$ cat src/rtl/cc_wb_pkg.sv
// Shared definitions for the writeback-bus selector and its arbiter.
// Holds default widths, well-known source indices and the output-slot state type.
package cc_wb_pkg;

  localparam int CC_WB_DATAWIDTH     = 32;
  localparam int CC_WB_REGADDR_WIDTH = 5;

  // Fixed source slots; index 0 is the main-memory load path (highest legacy priority).
  localparam int SRC_MEM = 0;
  localparam int SRC_ALU = 1;
  localparam int SRC_MUL = 2;
  localparam int SRC_CSR = 3;

  typedef enum logic {
    WB_EMPTY = 1'b0,
    WB_FULL  = 1'b1
  } wb_state_e;

  // Next round-robin start position after index idx among n sources.
  function automatic int wrap_inc(input int idx, input int n);
    return (idx + 1 >= n) ? 0 : idx + 1;
  endfunction

endpackage

$ cat src/rtl/cc_rr_arbiter.sv
// Combinational rotate-priority encoder: picks the first requester at or
// above i_ptr, wrapping at NUM_SOURCES-1. Produces a one-hot grant and its index.
// Reusable at any arbitration point; tie i_ptr to zero for fixed priority.
module cc_rr_arbiter
  import cc_wb_pkg::*;
#(
  parameter int NUM_SOURCES = 4,
  parameter int SRC_WIDTH   = $clog2(NUM_SOURCES)
) (
  input  logic [NUM_SOURCES-1:0] i_req,
  input  logic [SRC_WIDTH-1:0]   i_ptr,
  output logic [NUM_SOURCES-1:0] o_grant,
  output logic [SRC_WIDTH-1:0]   o_idx
);

  // Scan offsets 0..N-1 from the pointer; the first requesting candidate wins.
  always_comb begin
    logic w_found;
    w_found = 1'b0;
    o_grant = '0;
    o_idx   = '0;
    for (int off = 0; off < NUM_SOURCES; off++) begin
      for (int j = 0; j < NUM_SOURCES; j++) begin
        if (!w_found && i_req[j] &&
            (j == ((int'(i_ptr) + off) % NUM_SOURCES))) begin
          w_found    = 1'b1;
          o_grant[j] = 1'b1;
          o_idx      = SRC_WIDTH'(j);
        end
      end
    end
  end

endmodule

$ cat src/rtl/cc_wb_arbiter_mux.sv
// N-source writeback-bus selector: arbitrates among holding requesters,
// registers the winning data/address/index and presents it with valid/ready
// toward the register-file write port. A slot is free when empty or being
// consumed, so a new entry can replace an accepted one with no bubble.
// Build option: define CC_WB_FIXED_PRIORITY_EN for fixed lowest-index-wins
// priority (no round-robin pointer); default is round-robin.
module cc_wb_arbiter_mux
  import cc_wb_pkg::*;
#(
  parameter int DATAWIDTH_BUS = CC_WB_DATAWIDTH,
  parameter int NUM_SOURCES   = 4,
  parameter int REGADDR_WIDTH = CC_WB_REGADDR_WIDTH,
  parameter int SRC_WIDTH     = $clog2(NUM_SOURCES)
) (
  input  logic                                   CC_WB_CLOCK_50,
  input  logic                                   CC_WB_RESET_InLow,
  input  logic [NUM_SOURCES-1:0]                 CC_WB_req_InBUS,
  input  logic [NUM_SOURCES*DATAWIDTH_BUS-1:0]   CC_WB_data_InBUS,
  input  logic [NUM_SOURCES*REGADDR_WIDTH-1:0]   CC_WB_addr_InBUS,
  output logic [NUM_SOURCES-1:0]                 CC_WB_grant_OutBUS,
  output logic [DATAWIDTH_BUS-1:0]               CC_WB_data_OutBUS,
  output logic [REGADDR_WIDTH-1:0]               CC_WB_addr_OutBUS,
  output logic [SRC_WIDTH-1:0]                   CC_WB_src_OutBUS,
  output logic                                   CC_WB_valid_Out,
  input  logic                                   CC_WB_ready_In
);

  wb_state_e                r_state;
  wb_state_e                w_state_nxt;
  logic [DATAWIDTH_BUS-1:0] r_data;
  logic [REGADDR_WIDTH-1:0] r_addr;
  logic [SRC_WIDTH-1:0]     r_src;
  logic [SRC_WIDTH-1:0]     w_ptr;
  logic [NUM_SOURCES-1:0]   w_arb_grant;
  logic [SRC_WIDTH-1:0]     w_arb_idx;
  logic                     w_free;
  logic                     w_grant_any;
  logic [DATAWIDTH_BUS-1:0] w_sel_data;
  logic [REGADDR_WIDTH-1:0] w_sel_addr;

  assign w_free = (r_state == WB_EMPTY) || CC_WB_ready_In;

`ifdef CC_WB_FIXED_PRIORITY_EN
  // Fixed priority: scan always starts at source 0 (memory beats ALU).
  assign w_ptr = '0;
`else
  logic [SRC_WIDTH-1:0] r_ptr;
  assign w_ptr = r_ptr;

  // Advance the round-robin start just past the granted source.
  always_ff @(posedge CC_WB_CLOCK_50 or negedge CC_WB_RESET_InLow) begin
    if (!CC_WB_RESET_InLow) begin
      r_ptr <= '0;
    end else if (w_grant_any) begin
      r_ptr <= SRC_WIDTH'(wrap_inc(int'(w_arb_idx), NUM_SOURCES));
    end
  end
`endif

  cc_rr_arbiter #(
    .NUM_SOURCES (NUM_SOURCES),
    .SRC_WIDTH   (SRC_WIDTH)
  ) u_arb (
    .i_req   (CC_WB_req_InBUS),
    .i_ptr   (w_ptr),
    .o_grant (w_arb_grant),
    .o_idx   (w_arb_idx)
  );

  // Grant only into a free slot, and never while reset is held.
  always_comb begin
    CC_WB_grant_OutBUS = '0;
    if (CC_WB_RESET_InLow && w_free) begin
      CC_WB_grant_OutBUS = w_arb_grant;
    end
  end

  assign w_grant_any = |CC_WB_grant_OutBUS;

  // One-hot mux of the granted source's data and destination address.
  always_comb begin
    w_sel_data = '0;
    w_sel_addr = '0;
    for (int i = 0; i < NUM_SOURCES; i++) begin
      if (w_arb_grant[i]) begin
        w_sel_data = CC_WB_data_InBUS[i*DATAWIDTH_BUS +: DATAWIDTH_BUS];
        w_sel_addr = CC_WB_addr_InBUS[i*REGADDR_WIDTH +: REGADDR_WIDTH];
      end
    end
  end

  // Output-slot state register.
  always_ff @(posedge CC_WB_CLOCK_50 or negedge CC_WB_RESET_InLow) begin
    if (!CC_WB_RESET_InLow) begin
      r_state <= WB_EMPTY;
    end else begin
      r_state <= w_state_nxt;
    end
  end

  // A grant fills the slot; otherwise an accepted entry empties it; a stall holds.
  always_comb begin
    w_state_nxt = r_state;
    if (w_grant_any) begin
      w_state_nxt = WB_FULL;
    end else if (CC_WB_ready_In) begin
      w_state_nxt = WB_EMPTY;
    end
  end

  // Capture the winning entry; it overwrites any entry consumed this cycle.
  always_ff @(posedge CC_WB_CLOCK_50 or negedge CC_WB_RESET_InLow) begin
    if (!CC_WB_RESET_InLow) begin
      r_data <= '0;
      r_addr <= '0;
      r_src  <= '0;
    end else if (w_grant_any) begin
      r_data <= w_sel_data;
      r_addr <= w_sel_addr;
      r_src  <= w_arb_idx;
    end
  end

  assign CC_WB_data_OutBUS = r_data;
  assign CC_WB_addr_OutBUS = r_addr;
  assign CC_WB_src_OutBUS  = r_src;
  assign CC_WB_valid_Out   = (r_state == WB_FULL);

endmodule
$ cat config.mk
export PLATFORM = asap7
export DESIGN_NAME = cc_wb_arbiter_mux
export DESIGN_NICKNAME = d
export VERILOG_FILES = /design/src/rtl/cc_wb_pkg.sv /design/src/rtl/cc_rr_arbiter.sv /design/src/rtl/cc_wb_arbiter_mux.sv
export SDC_FILE = /design/constraint.sdc
export NUM_CORES = 1
export LEC_CHECK = 0
export BUFFER_PORTS_ARGS = -buffer_cell BUFx4_ASAP7_75t_R
export CELL_PAD_IN_SITES_DETAIL_PLACEMENT = 1
export CELL_PAD_IN_SITES_GLOBAL_PLACEMENT = 1
export CORE_ASPECT_RATIO = 0.9
export CORE_MARGIN = 3
export CORE_UTILIZATION = 35
export CORNER = TC
export DETAILED_ROUTE_END_ITERATION = 8
export PLACE_DENSITY_LB_ADDON = 0.25
export SETUP_SLACK_MARGIN = 50.0
export SLEW_MARGIN = 15
export SYNTH_ARGS = -nofsm -noshare
export SYNTH_HDL_FRONTEND = slang
export SYNTH_HIERARCHICAL = 1
export SYNTH_MINIMUM_KEEP_SIZE = 0
export SYNTH_SLANG_ARGS = --single-unit
$ cat constraint.sdc
# times in ps, capacitances in fF
create_clock -name CC_WB_CLOCK_50 -period 650 [get_ports CC_WB_CLOCK_50]
set_input_delay 130 -clock CC_WB_CLOCK_50 [delete_from_list [all_inputs] [get_ports CC_WB_CLOCK_50]]
set_output_delay 130 -clock CC_WB_CLOCK_50 [all_outputs]
set_load 1 [all_outputs]
==> results.py, run 1 <==
metrics = {
    "final_layout": {
        "post-route-util": 0.525,
        "area_delta_synth_final_pct": 43.3,
        "layout_common_cells": "BUFx4, INVx1, AOI21x1",
        "regArea_sq_um": 15.9,
        "multiInputGateArea_sq_um": 26.9,
        "finalInstanceArea_sq_um": 74.1,
        "layout-drive-gt1-share": 0.358,
        "antenna_cells": 0,
        "nets": 797,
        "num-fill-cells": 1040,
        "layout_commonest_cell": "BUFx4",
    },
    "timing": {
        "finalMaxSlewViolations": 0,
        "hold_ws_ps": 55.8,
        "skew_ps": 3.08,
        "setup_viol": 0,
        "slew_headroom": 0.415,
        "setup_slack_ps": 137,
        "worst_slew_pin_slew_ps": 187,
        "period_share": 0.789,
        "grt_setup_unrepaired": "no",
        "setup_tns_ps": 0,
        "fin_crit_ps": 513,
        "hold_viol_final": 0,
        "max_freq_mhz": 1950,
    },
    "floorplan": {
        "ioPinCount": 199,
        "core_area_sq_um": 141,
        "row_count": 41,
        "die_area_sq_um": 330,
        "start_util": 0.367,
        "die_y_um": 17.5,
        "die_w_um": 18.8,
    },
    "cts": {
        "cts_buffer_depth": 2,
        "clk_pin_slew_worst_paths_ps": 24,
        "cts_resized": 0,
        "postCtsSetupBuffers": 0,
        "cts_buffers": 5,
        "htree_levels": 2,
        "clk_latency_ps": 57,
        "cts_tree": "done",
        "cts_root_buffer": "BUFx4",
        "clock_sinks": 42,
        "holdBufCountCts": 0,
    },
    "grt": {
        "grt_overflow": 0,
        "grt_max_degree": 76,
        "grt_pass1_wl_mm": 2.80,
        "grt_pass1_vias": 4761,
        "grtUsageTotal": 0.0687,
    },
    "route": {
        "drc_errors": 0,
        "vias": 4828,
        "dr_wl_m4_um": 408,
        "ant_nets": 0,
        "dr.first_iter.drc_count": 211,
        "viasPerCell": 6.67,
        "totalWireLength_mm": 1.92,
        "wl_m2_um": 598,
        "wl_per_cell_um": 2.65,
        "dr_wl_m3_um": 656,
        "dr.pass1.iters": 5,
    },
    "place": {
        "post-dp-hpwl_mm": 1.59,
        "place_ws_ps": 161,
        "gp_congestion": 0.531,
        "portBuffers": 198,
        "placed_cell_area_sq_um": 73.3,
    },
    "worst_setup_path": {
        "cp_data_required_time_ps": 520,
        "critPathKind": "flop to output pin",
        "cp-startpoint": "r_ptr[1]",
        "critPathCaptureType": "output pin",
        "path_cells": "INVx1, INVx8, NAND2x2, AO21x1, OA211x2, BUFx3, AND2x2, BUFx4",
        "critPathLaunchType": "flop",
        "cp-endpoint": "CC_WB_grant_OutBUS[3]",
        "cp_max_fo": 34,
        "ff2ff_setup_slack_ps": 196,
        "worst_path_max_delay_cell": "DFFASRHQNx1",
        "cp_slowest_stage_delay_ps": 59,
        "critPathTopFamily": "buffers and inverters",
        "cp_num_buf_inv": 4,
        "reg2regPathDepth": 10,
        "worstReg2RegEnd": "CC_WB_data_OutBUS[18]",
        "r2r_start": "r_ptr[1]",
        "crit_arrival_ps": 383,
        "cp.depth": 8,
    },
    "yosys": {
        "syn_inst": 429,
        "ys_ff_latch": 42,
        "ys_seq_area_frac": 0.308,
        "syn_avg_cell_area_sq_um": 0.121,
        "synth_cell_types": 29,
        "netlist_area_sq_um": 51.7,
        "yosysWarnings": 33,
    },
    "power_and_ir_drop": {
        "leakage_nw": 55.6,
        "max-vdd-ir-drop_v": 0.00231,
        "powerDensity_mw_per_mm2": 7800,
    },
    "job": {
        "cap_violations": 0,
    },
    "status": {
        "status": "completed",
    },
    "min_path": {
        "holdCritPathClass": "flop to flop",
    },
}
-- cells in the mapped netlist --
cell	count	area, sq um
INVx1	121	5.29
AOI21x1	76	8.86
DFFASRHQNx1	42	15.9
AOI22x1	38	5.54
OR3x1	38	3.32
AO221x1	37	5.39
BUFx2	31	2.26
AO21x1	10	0.875
AND2x2	5	0.437
OA21x2	4	0.408
BUFx3	3	0.262
OA211x2	3	0.350
AND3x1	2	0.175
BUFx12f	2	0.525
NAND2x2	2	0.292
OAI21x1	2	0.233
AND2x4	1	0.146
AO22x1	1	0.131
BUFx4	1	0.102
BUFx5	1	0.117
BUFx6f	1	0.146
INVx8	1	0.146
NAND2x1	1	0.0875
NOR2x1	1	0.0875
OA22x2	1	0.146
OAI22x1	1	0.146
OR4x1	1	0.102
TIEHIx1	1	0.0437
XOR2x2	1	0.160
-- registers in the layout, indices dropped and copies added, names as in the netlist --
name and cells:
CC_WB_valid_Out 1, r_ptr 2, CC_WB_src_OutBUS 2, CC_WB_data_OutBUS 32, CC_WB_addr_OutBUS 5
-- through the flow --
step / power, W / instances
after floorplan: 0.000422 / 470
after global placement: 0.000533 / 717
after detailed placement: 0.000540 / 717
after CTS: 0.000584 / 724
after global routing: 0.000608 / 724
final: 0.000578 / 724
-- worst min-delay path by stage --
stage / start / endpoint / slack (ps) / cells past startpoint
3_5_place_dp: CC_WB_data_OutBUS[26] / CC_WB_data_OutBUS[26] / 57 / 1
4_1_cts: CC_WB_data_OutBUS[26] / CC_WB_data_OutBUS[26] / 56 / 1
5_1_grt: CC_WB_data_OutBUS[30] / CC_WB_data_OutBUS[30] / 57 / 1
3_3_place_gp: CC_WB_data_OutBUS[22] / CC_WB_data_OutBUS[22] / 57 / 1
6_report: CC_WB_data_OutBUS[30] / CC_WB_data_OutBUS[30] / 56 / 1
2_1_floorplan: CC_WB_data_OutBUS[23] / CC_WB_data_OutBUS[23] / 55 / 1
-- worst register-to-register path, delay by kind of cell (launching register included) --
family,cells,stage delay [ps]
AO/OA/AOI/OAI,4,130
buffers and inverters,3,154
flip-flops,1,59
AND/OR/NAND/NOR,3,93
-- cells by family (layout without fill, tap and decap cells) --
logic type | count (synthesis) | after routing | share of synthesized area
other | 1 | 42 | 0.000846
AOI/OAI and AO/OA | 173 | 173 | 0.427
xor gates and xnor gates | 1 | 1 | 0.00310
buffers and inverters | 161 | 333 | 0.171
DFF | 42 | 42 | 0.308
and+or+nand+nor | 51 | 51 | 0.0899
-- metal layers --
layer | global-route usage | share of wire
M2 | 0.118 | 0.31
M3 | 0.102 | 0.34
M5 | 0.0543 | 0.13
M4 | 0.0740 | 0.21
M6 | 0 | 0
M7 | 0 | 0
-- area by class of cell --
class,count,area share
well taps,82,0.0323
inverters,122,0.0736
multi-input cells,225,0.363
clock inverters,1,0.000984
tie cells,42,0.0248
repair buffers,204,0.281
flip-flops and latches,42,0.215
clock buffers,6,0.00925
-- report_power, final --
group	total [W]	switching, W	internal [W]
sequential	0.000167	0.0000290	0.000138
clock	0.0000450	0.0000252	0.0000198
combinational	0.000367	0.000187	0.000180
total	0.000578	0.000241	0.000337
Note: power is estimated with default switching activity, not from simulation.
==> run 2: changes to the inputs <==
--- a/config.mk
+++ b/config.mk
@@ -5,6 +5,7 @@
 export SDC_FILE = /design/constraint.sdc
 export NUM_CORES = 1
 export LEC_CHECK = 0
+export ABC_AREA = 1
 export BUFFER_PORTS_ARGS = -buffer_cell BUFx4_ASAP7_75t_R
 export CELL_PAD_IN_SITES_DETAIL_PLACEMENT = 1
 export CELL_PAD_IN_SITES_GLOBAL_PLACEMENT = 1
==> constraint.sdc (replaced) <==
# times in ps, capacitances in fF
create_clock -name CC_WB_CLOCK_50 -period 490 [get_ports CC_WB_CLOCK_50]
set_input_delay 98 -clock CC_WB_CLOCK_50 [delete_from_list [all_inputs] [get_ports CC_WB_CLOCK_50]]
set_output_delay 98 -clock CC_WB_CLOCK_50 [all_outputs]
set_load 1 [all_outputs]
==> run 2 against run 1 <==
The flow now finishes with violations (setup timing). Worst setup slack got worse by 170 ps. Register-to-register slack got worse by 190 ps. Wire length increased by 31%. Largest cell class unchanged.
==> results.py, run 2 <==
metrics = {
    "floorplan": {
        "ioPinCount": 199,
        "start_util": 0.357,
        "row_count": 48,
        "die_y_um": 19.2,
        "die_area_sq_um": 397,
        "core_area_sq_um": 190,
        "die_w_um": 20.7,
    },
    "route": {
        "dr.first_iter.drc_count": 59,
        "vias": 5878,
        "wl_m2_um": 872,
        "dr_wl_m3_mm": 1.08,
        "wl_per_cell_um": 2.82,
        "dr_wl_m4_um": 361,
        "totalWireLength_mm": 2.51,
        "dr.pass1.iters": 3,
        "ant_nets": 0,
        "drc_errors": 0,
        "viasPerCell": 6.59,
    },
    "cts": {
        "cts_buffer_depth": 2,
        "cts_root_buffer": "BUFx4",
        "clock_sinks": 42,
        "clk_pin_slew_worst_paths_ps": 26,
        "cts_tree": "done",
        "holdBufCountCts": 0,
        "cts_buffers": 5,
        "htree_levels": 2,
        "clk_latency_ps": 59,
    },
    "yosys": {
        "synth.top_cells.by_area": "DFFASRHQNx1, AOI21x1, NAND3x1",
        "yosysTopAreaCell": "DFFASRHQNx1",
        "ys.flop_type": "DFFASRHQNx1",
        "yosysWarnings": 33,
        "syn_avg_cell_area_sq_um": 0.131,
        "synthTopCellsByCount": "AOI21x1, NAND3x1, INVx1",
        "ys_ff_latch": 42,
        "synth_cell_types": 28,
        "synth_most_common_cell": "AOI21x1",
        "ys_seq_area_frac": 0.235,
        "synth_async_sr_flop_share": 1.00,
        "syn_inst": 518,
        "synth_top_area_frac": 0.235,
        "netlist_area_sq_um": 67.8,
    },
    "status": {
        "violations": "setup timing",
        "status": "finished with violations",
    },
    "worst_setup_path": {
        "critPathTopFamily": "simple AND/OR/NAND/NOR gates",
        "worst_path_max_delay_cell": "DFFASRHQNx1",
        "critPathCaptureType": "output pin",
        "cp_max_fo": 7,
        "cp_slowest_stage_delay_ps": 64,
        "path_cells": "INVx1, BUFx6f, NOR2x2, NAND2x2, NAND2x2, NOR3x2, NAND3x2, NOR3x2, NAND3x2, NOR3x2, NAND3x2, NAND2x2, INVx2, NOR2x2, BUFx6f",
        "cp_data_required_time_ps": 392,
        "critPathKind": "flop to output pin",
        "cp_num_buf_inv": 4,
        "crit_arrival_ps": 426,
        "critPathLaunchType": "flop",
    },
    "final_layout": {
        "largest_register_ffs": 32,
        "nets": 950,
        "antenna_cells": 0,
        "num-fill-cells": 1312,
        "layout_commonest_cell": "BUFx4",
        "post-route-util": 0.540,
        "multiInputGateArea_sq_um": 47.2,
        "layout_common_cells": "BUFx4, AOI21x1, NAND3x1",
        "layout-drive-gt1-share": 0.464,
        "area_delta_synth_final_pct": 51.0,
        "regArea_sq_um": 15.9,
    },
    "place": {
        "post-dp-hpwl_mm": 1.94,
        "gp_congestion": 0.535,
        "portBuffers": 198,
        "place_ws_ps": -9.25,
    },
    "timing": {
        "grt_setup_unrepaired": "yes",
        "finalMaxSlewViolations": 0,
        "period_share": 1.07,
        "setup_viol": 4,
        "hold_viol_final": 0,
        "fin_crit_ps": 524,
        "setup_slack_ps": -33.5,
        "skew_ps": 3.19,
        "max_freq_mhz": 1910,
        "setup_tns_ps": -78.5,
        "hold_ws_ps": 51.0,
        "slew_headroom": 0.582,
        "worst_slew_pin_slew_ps": 134,
    },
    "job": {
        "cap_violations": 0,
    },
    "min_path": {
        "holdCritPathClass": "input pin to asynchronous set/reset pin",
    },
    "grt": {
        "grt_overflow": 0,
        "grt_pass1_vias": 5783,
        "grt_pass1_wl_mm": 3.66,
        "grt_max_degree": 45,
        "grtUsageTotal": 0.0749,
    },
}
run 2: final cells by class:
| cell class | instances | share of cell area |
|---|---|---|
| Tie cell | 42 | 0.0180 |
| Inverter | 65 | 0.0304 |
| Clock inverter | 3 | 0.00242 |
| Multi-Input combinational cell | 368 | 0.461 |
| Timing Repair Buffer | 271 | 0.300 |
| Tap cell | 96 | 0.0274 |
| Sequential cell | 42 | 0.156 |
| Clock buffer | 5 | 0.00499 |
run 2: metrics by stage:
step                      area, sq um  cells
after CTS                         100    880
after detailed placement         93.4    839
final                             102    892
after global routing              102    892
after floorplan                  73.1    559
after global placement           93.4    839
run 2: worst paths after layout:
path	startpoint	end	slack, ps	cells after the start
max	r_ptr[0]	CC_WB_grant_OutBUS[3]	-34	15
min	CC_WB_RESET_InLow	CC_WB_data_OutBUS[30]	51	1
max reg2reg	r_ptr[0]	r_ptr[1]	2	20
min reg2reg	CC_WB_src_OutBUS[0]	CC_WB_src_OutBUS[0]	56	1
max in group asynchronous	CC_WB_RESET_InLow	CC_WB_data_OutBUS[6]	401	1
min in group CC_WB_CLOCK_50	CC_WB_src_OutBUS[0]	CC_WB_src_OutBUS[0]	56	1
run 2: cells by family after synthesis:
| family | after synthesis | share of synthesized area |
|---|---|---|
| buffers and inverters | 107 | 0.110 |
| flip-flops | 42 | 0.235 |
| other | 1 | 0.000645 |
| XOR/XNOR | 1 | 0.00237 |
| AO/OA/AOI/OAI | 175 | 0.299 |
| AND/OR/NAND/NOR | 192 | 0.353 |
run 2: worst register-to-register path, stage delays in order (launching register included):
cell and delay [ps]:
DFFASRHQNx1 64, INVx1 14, BUFx6f 26, NOR2x2 21, NAND2x2 13, NAND2x2 18, NOR3x2 18, NAND3x2 27
NOR3x2 20, NAND3x2 31, NOR3x2 29, NAND3x2 29, NAND2x2 13, BUFx3 19, BUFx6f 17, OAI21x1 22
BUFx6f 26, NAND2x2 12, BUFx3 21, BUFx6f 19, OAI21x1 15
run 2: layer usage:
layer  vias to the layer above  track usage  part of all wire
M6                           0            0                 0
M2                        3220        0.149              0.35
M3                         343        0.136              0.43
M4                         110       0.0500              0.14
M1                        2203            -                 -
M7                           -            0                 0
M5                           2       0.0346             0.080
run 2: timing repair:
action,in CTS,in global routing
gates resized for setup,77,13
pin swaps,26,17
setup buffers,23,11
setup endpoints to repair,46,46
hold endpoints to repair,0,0
cloned,10,1
Power of run 2 is left out: the tool's default activity adds up to more than one toggle a clock period on the data nets, which glitch-free logic cannot reach.
==> run 3: changes to the inputs <==
==> constraint.sdc (replaced) <==
# times in ps, capacitances in fF
create_clock -name CC_WB_CLOCK_50 -period 560 [get_ports CC_WB_CLOCK_50]
set_input_delay 112 -clock CC_WB_CLOCK_50 [delete_from_list [all_inputs] [get_ports CC_WB_CLOCK_50]]
set_output_delay 112 -clock CC_WB_CLOCK_50 [all_outputs]
set_load 1 [all_outputs]
==> run 3 against run 2 <==
The flow now finishes without violations. Non-clock buffer count shrank 34. Final cell count shrank 3.8%. Worst setup slack gained 68 ps. Critical path depth shrank 1. Sequential share of layout area grew 1.4 points. Final area shrank 8.4%. First-iteration DRC count grew 34%.
==> results.py, run 3 (synthesized netlist as in run 2, its figures left out) <==
metrics = {
    "timing": {
        "max_freq_mhz": 1900,
        "worst_slew_pin_slew_ps": 189,
        "setup_tns_ps": 0,
        "finalMaxSlewViolations": 0,
        "skew_ps": 3.03,
        "hold_viol_final": 0,
        "fin_crit_ps": 526,
        "slew_headroom": 0.410,
        "setup_viol": 0,
        "period_share": 0.939,
        "grt_setup_unrepaired": "yes",
        "setup_slack_ps": 34.2,
        "hold_ws_ps": 55.6,
    },
    "cts": {
        "clock_sinks": 42,
        "cts_root_buffer": "BUFx4",
        "cts_buffers": 5,
        "holdBufCountCts": 0,
        "cts_tree": "done",
        "cts_buffer_depth": 2,
        "clk_pin_slew_worst_paths_ps": 25,
        "htree_levels": 2,
        "clk_latency_ps": 58,
    },
    "route": {
        "dr.first_iter.drc_count": 79,
        "vias": 5706,
        "viasPerCell": 6.65,
        "dr.pass1.iters": 4,
        "ant_nets": 0,
        "totalWireLength_mm": 2.36,
        "wl_per_cell_um": 2.75,
        "drc_errors": 0,
    },
    "floorplan": {
        "die_w_um": 20.7,
        "core_area_sq_um": 190,
        "ioPinCount": 199,
        "die_y_um": 19.2,
        "die_area_sq_um": 397,
        "start_util": 0.357,
        "row_count": 48,
    },
    "min_path": {
        "min_path_cells": 1,
        "hold_path_end": "CC_WB_src_OutBUS[1]",
        "holdCritPathClass": "flop to flop",
        "min_from": "CC_WB_src_OutBUS[1]",
    },
    "place": {
        "portBuffers": 198,
        "placed_cell_area_sq_um": 90.4,
        "post-dp-hpwl_mm": 1.92,
        "gp_congestion": 0.531,
        "place_ws_ps": -6.65,
    },
    "grt": {
        "grt_max_degree": 45,
        "grtUsageTotal": 0.0720,
        "grt_pass1_wl_mm": 3.55,
        "grt_overflow": 0,
        "grt_pass1_vias": 5681,
    },
    "worst_setup_path": {
        "r2r_start": "r_ptr[0]",
        "reg2regPathDepth": 16,
        "worstReg2RegEnd": "CC_WB_data_OutBUS[30]",
        "critPathLaunchType": "flop",
        "cp_data_required_time_ps": 448,
        "ff2ff_setup_slack_ps": 72,
        "critPathCaptureType": "output pin",
        "crit_arrival_ps": 414,
        "cp_max_fo": 7,
        "critPathKind": "flop to output pin",
    },
    "final_layout": {
        "largest_register_ffs": 32,
        "finalInstanceArea_sq_um": 93.7,
        "layout_commonest_cell": "BUFx4",
        "layout-drive-gt1-share": 0.416,
        "antenna_cells": 0,
        "area_delta_synth_final_pct": 38.3,
        "layout_common_cells": "BUFx4, AOI21x1, NAND3x1",
        "num-fill-cells": 1291,
        "nets": 916,
    },
    "power_and_ir_drop": {
        "finalPower_w": 0.00134,
        "powerDensity_mw_per_mm2": 14200,
        "leakage_nw": 74.4,
        "max-vdd-ir-drop_v": 0.00610,
    },
    "job": {
        "cap_violations": 0,
    },
    "status": {
        "status": "completed",
    },
}
==> run 3: changes by cell type in the layout (fill, tap and decap cells not counted), moves of 8 or more <==
| cell | before | now |
|---|---|---|
| NAND3x1 | 58 | 74 |
| NAND3x2 | 22 | 6 |
| BUFx12f | 13 | 0 |
| BUFx6f | 18 | 5 |
| BUFx4f | 11 | 3 |
==> run 3: final cells by class <==
type	count	area [sq um]	area share
tap	96	2.80	0.0299
inverter	65	3.12	0.0333
multi-input combinational	368	44.9	0.479
clock inverter	2	0.160	0.00171
tie	42	1.84	0.0196
clock buffer	6	0.583	0.00622
sequential	42	15.9	0.170
timing repair buffer	237	24.4	0.261
==> run 3: critical path, stage by stage (launching register included) <==
cell	delay, ps
DFFASRHQNx1	74
INVx3	33
NOR2x2	25
NAND2x2	19
NAND2x2	14
NOR3x2	17
NAND3x2	15
BUFx3	22
INVx1	9
NAND2x1	13
OA211x2	44
NAND2x2	14
INVx2	10
NOR2x1	14
BUFx4f	24
==> run 3: metal layers <==
metal  wire length, um  up-vias  track usage
M1                   -     2148            -
M6                   0        0            0
M3                 977      307        0.128
M7                   0        -            0
M2                 830     3133        0.141
M5                 204        2       0.0333
M4                 351      116       0.0542
==> run 3: power by group <==
part | switching [W] | leakage [nW] | total, W | internal (W)
Clock | 0.0000317 | 0.844 | 0.0000513 | 0.0000196
Combinational | 0.000679 | 66.6 | 0.00112 | 0.000442
Sequential | 0.0000149 | 6.97 | 0.000163 | 0.000148
==> run 3: worst max-delay path by stage <==
stage | start | end | slack, ps | depth (start not counted)
6_report | r_ptr[1] | CC_WB_grant_OutBUS[3] | 34 | 14
5_1_grt | r_ptr[0] | CC_WB_grant_OutBUS[1] | 12 | 13
4_1_cts | r_ptr[1] | CC_WB_grant_OutBUS[0] | 33 | 14
3_5_place_dp | CC_WB_req_InBUS[0] | r_ptr[0] | -7 | 15
3_3_place_gp | CC_WB_req_InBUS[0] | r_ptr[1] | 2 | 15
2_1_floorplan | CC_WB_req_InBUS[3] | CC_WB_grant_OutBUS[3] | 49 | 13
==> run 3: what timing repair did <==
| item | 4_1_cts | 5_1_grt |
|---|---|---|
| resized for setup | 14 | 0 |
| setup buffers | 20 | 2 |
| pin swaps | 15 | 3 |
| setup endpoints to repair | 45 | 6 |
==> run 3: metrics by stage <==
stage                     utilization  instances
after floorplan                     -        559
after global placement          0.477        828
after detailed placement        0.477        828
after CTS                       0.493        856
after global routing            0.494        858
final                           0.494        858
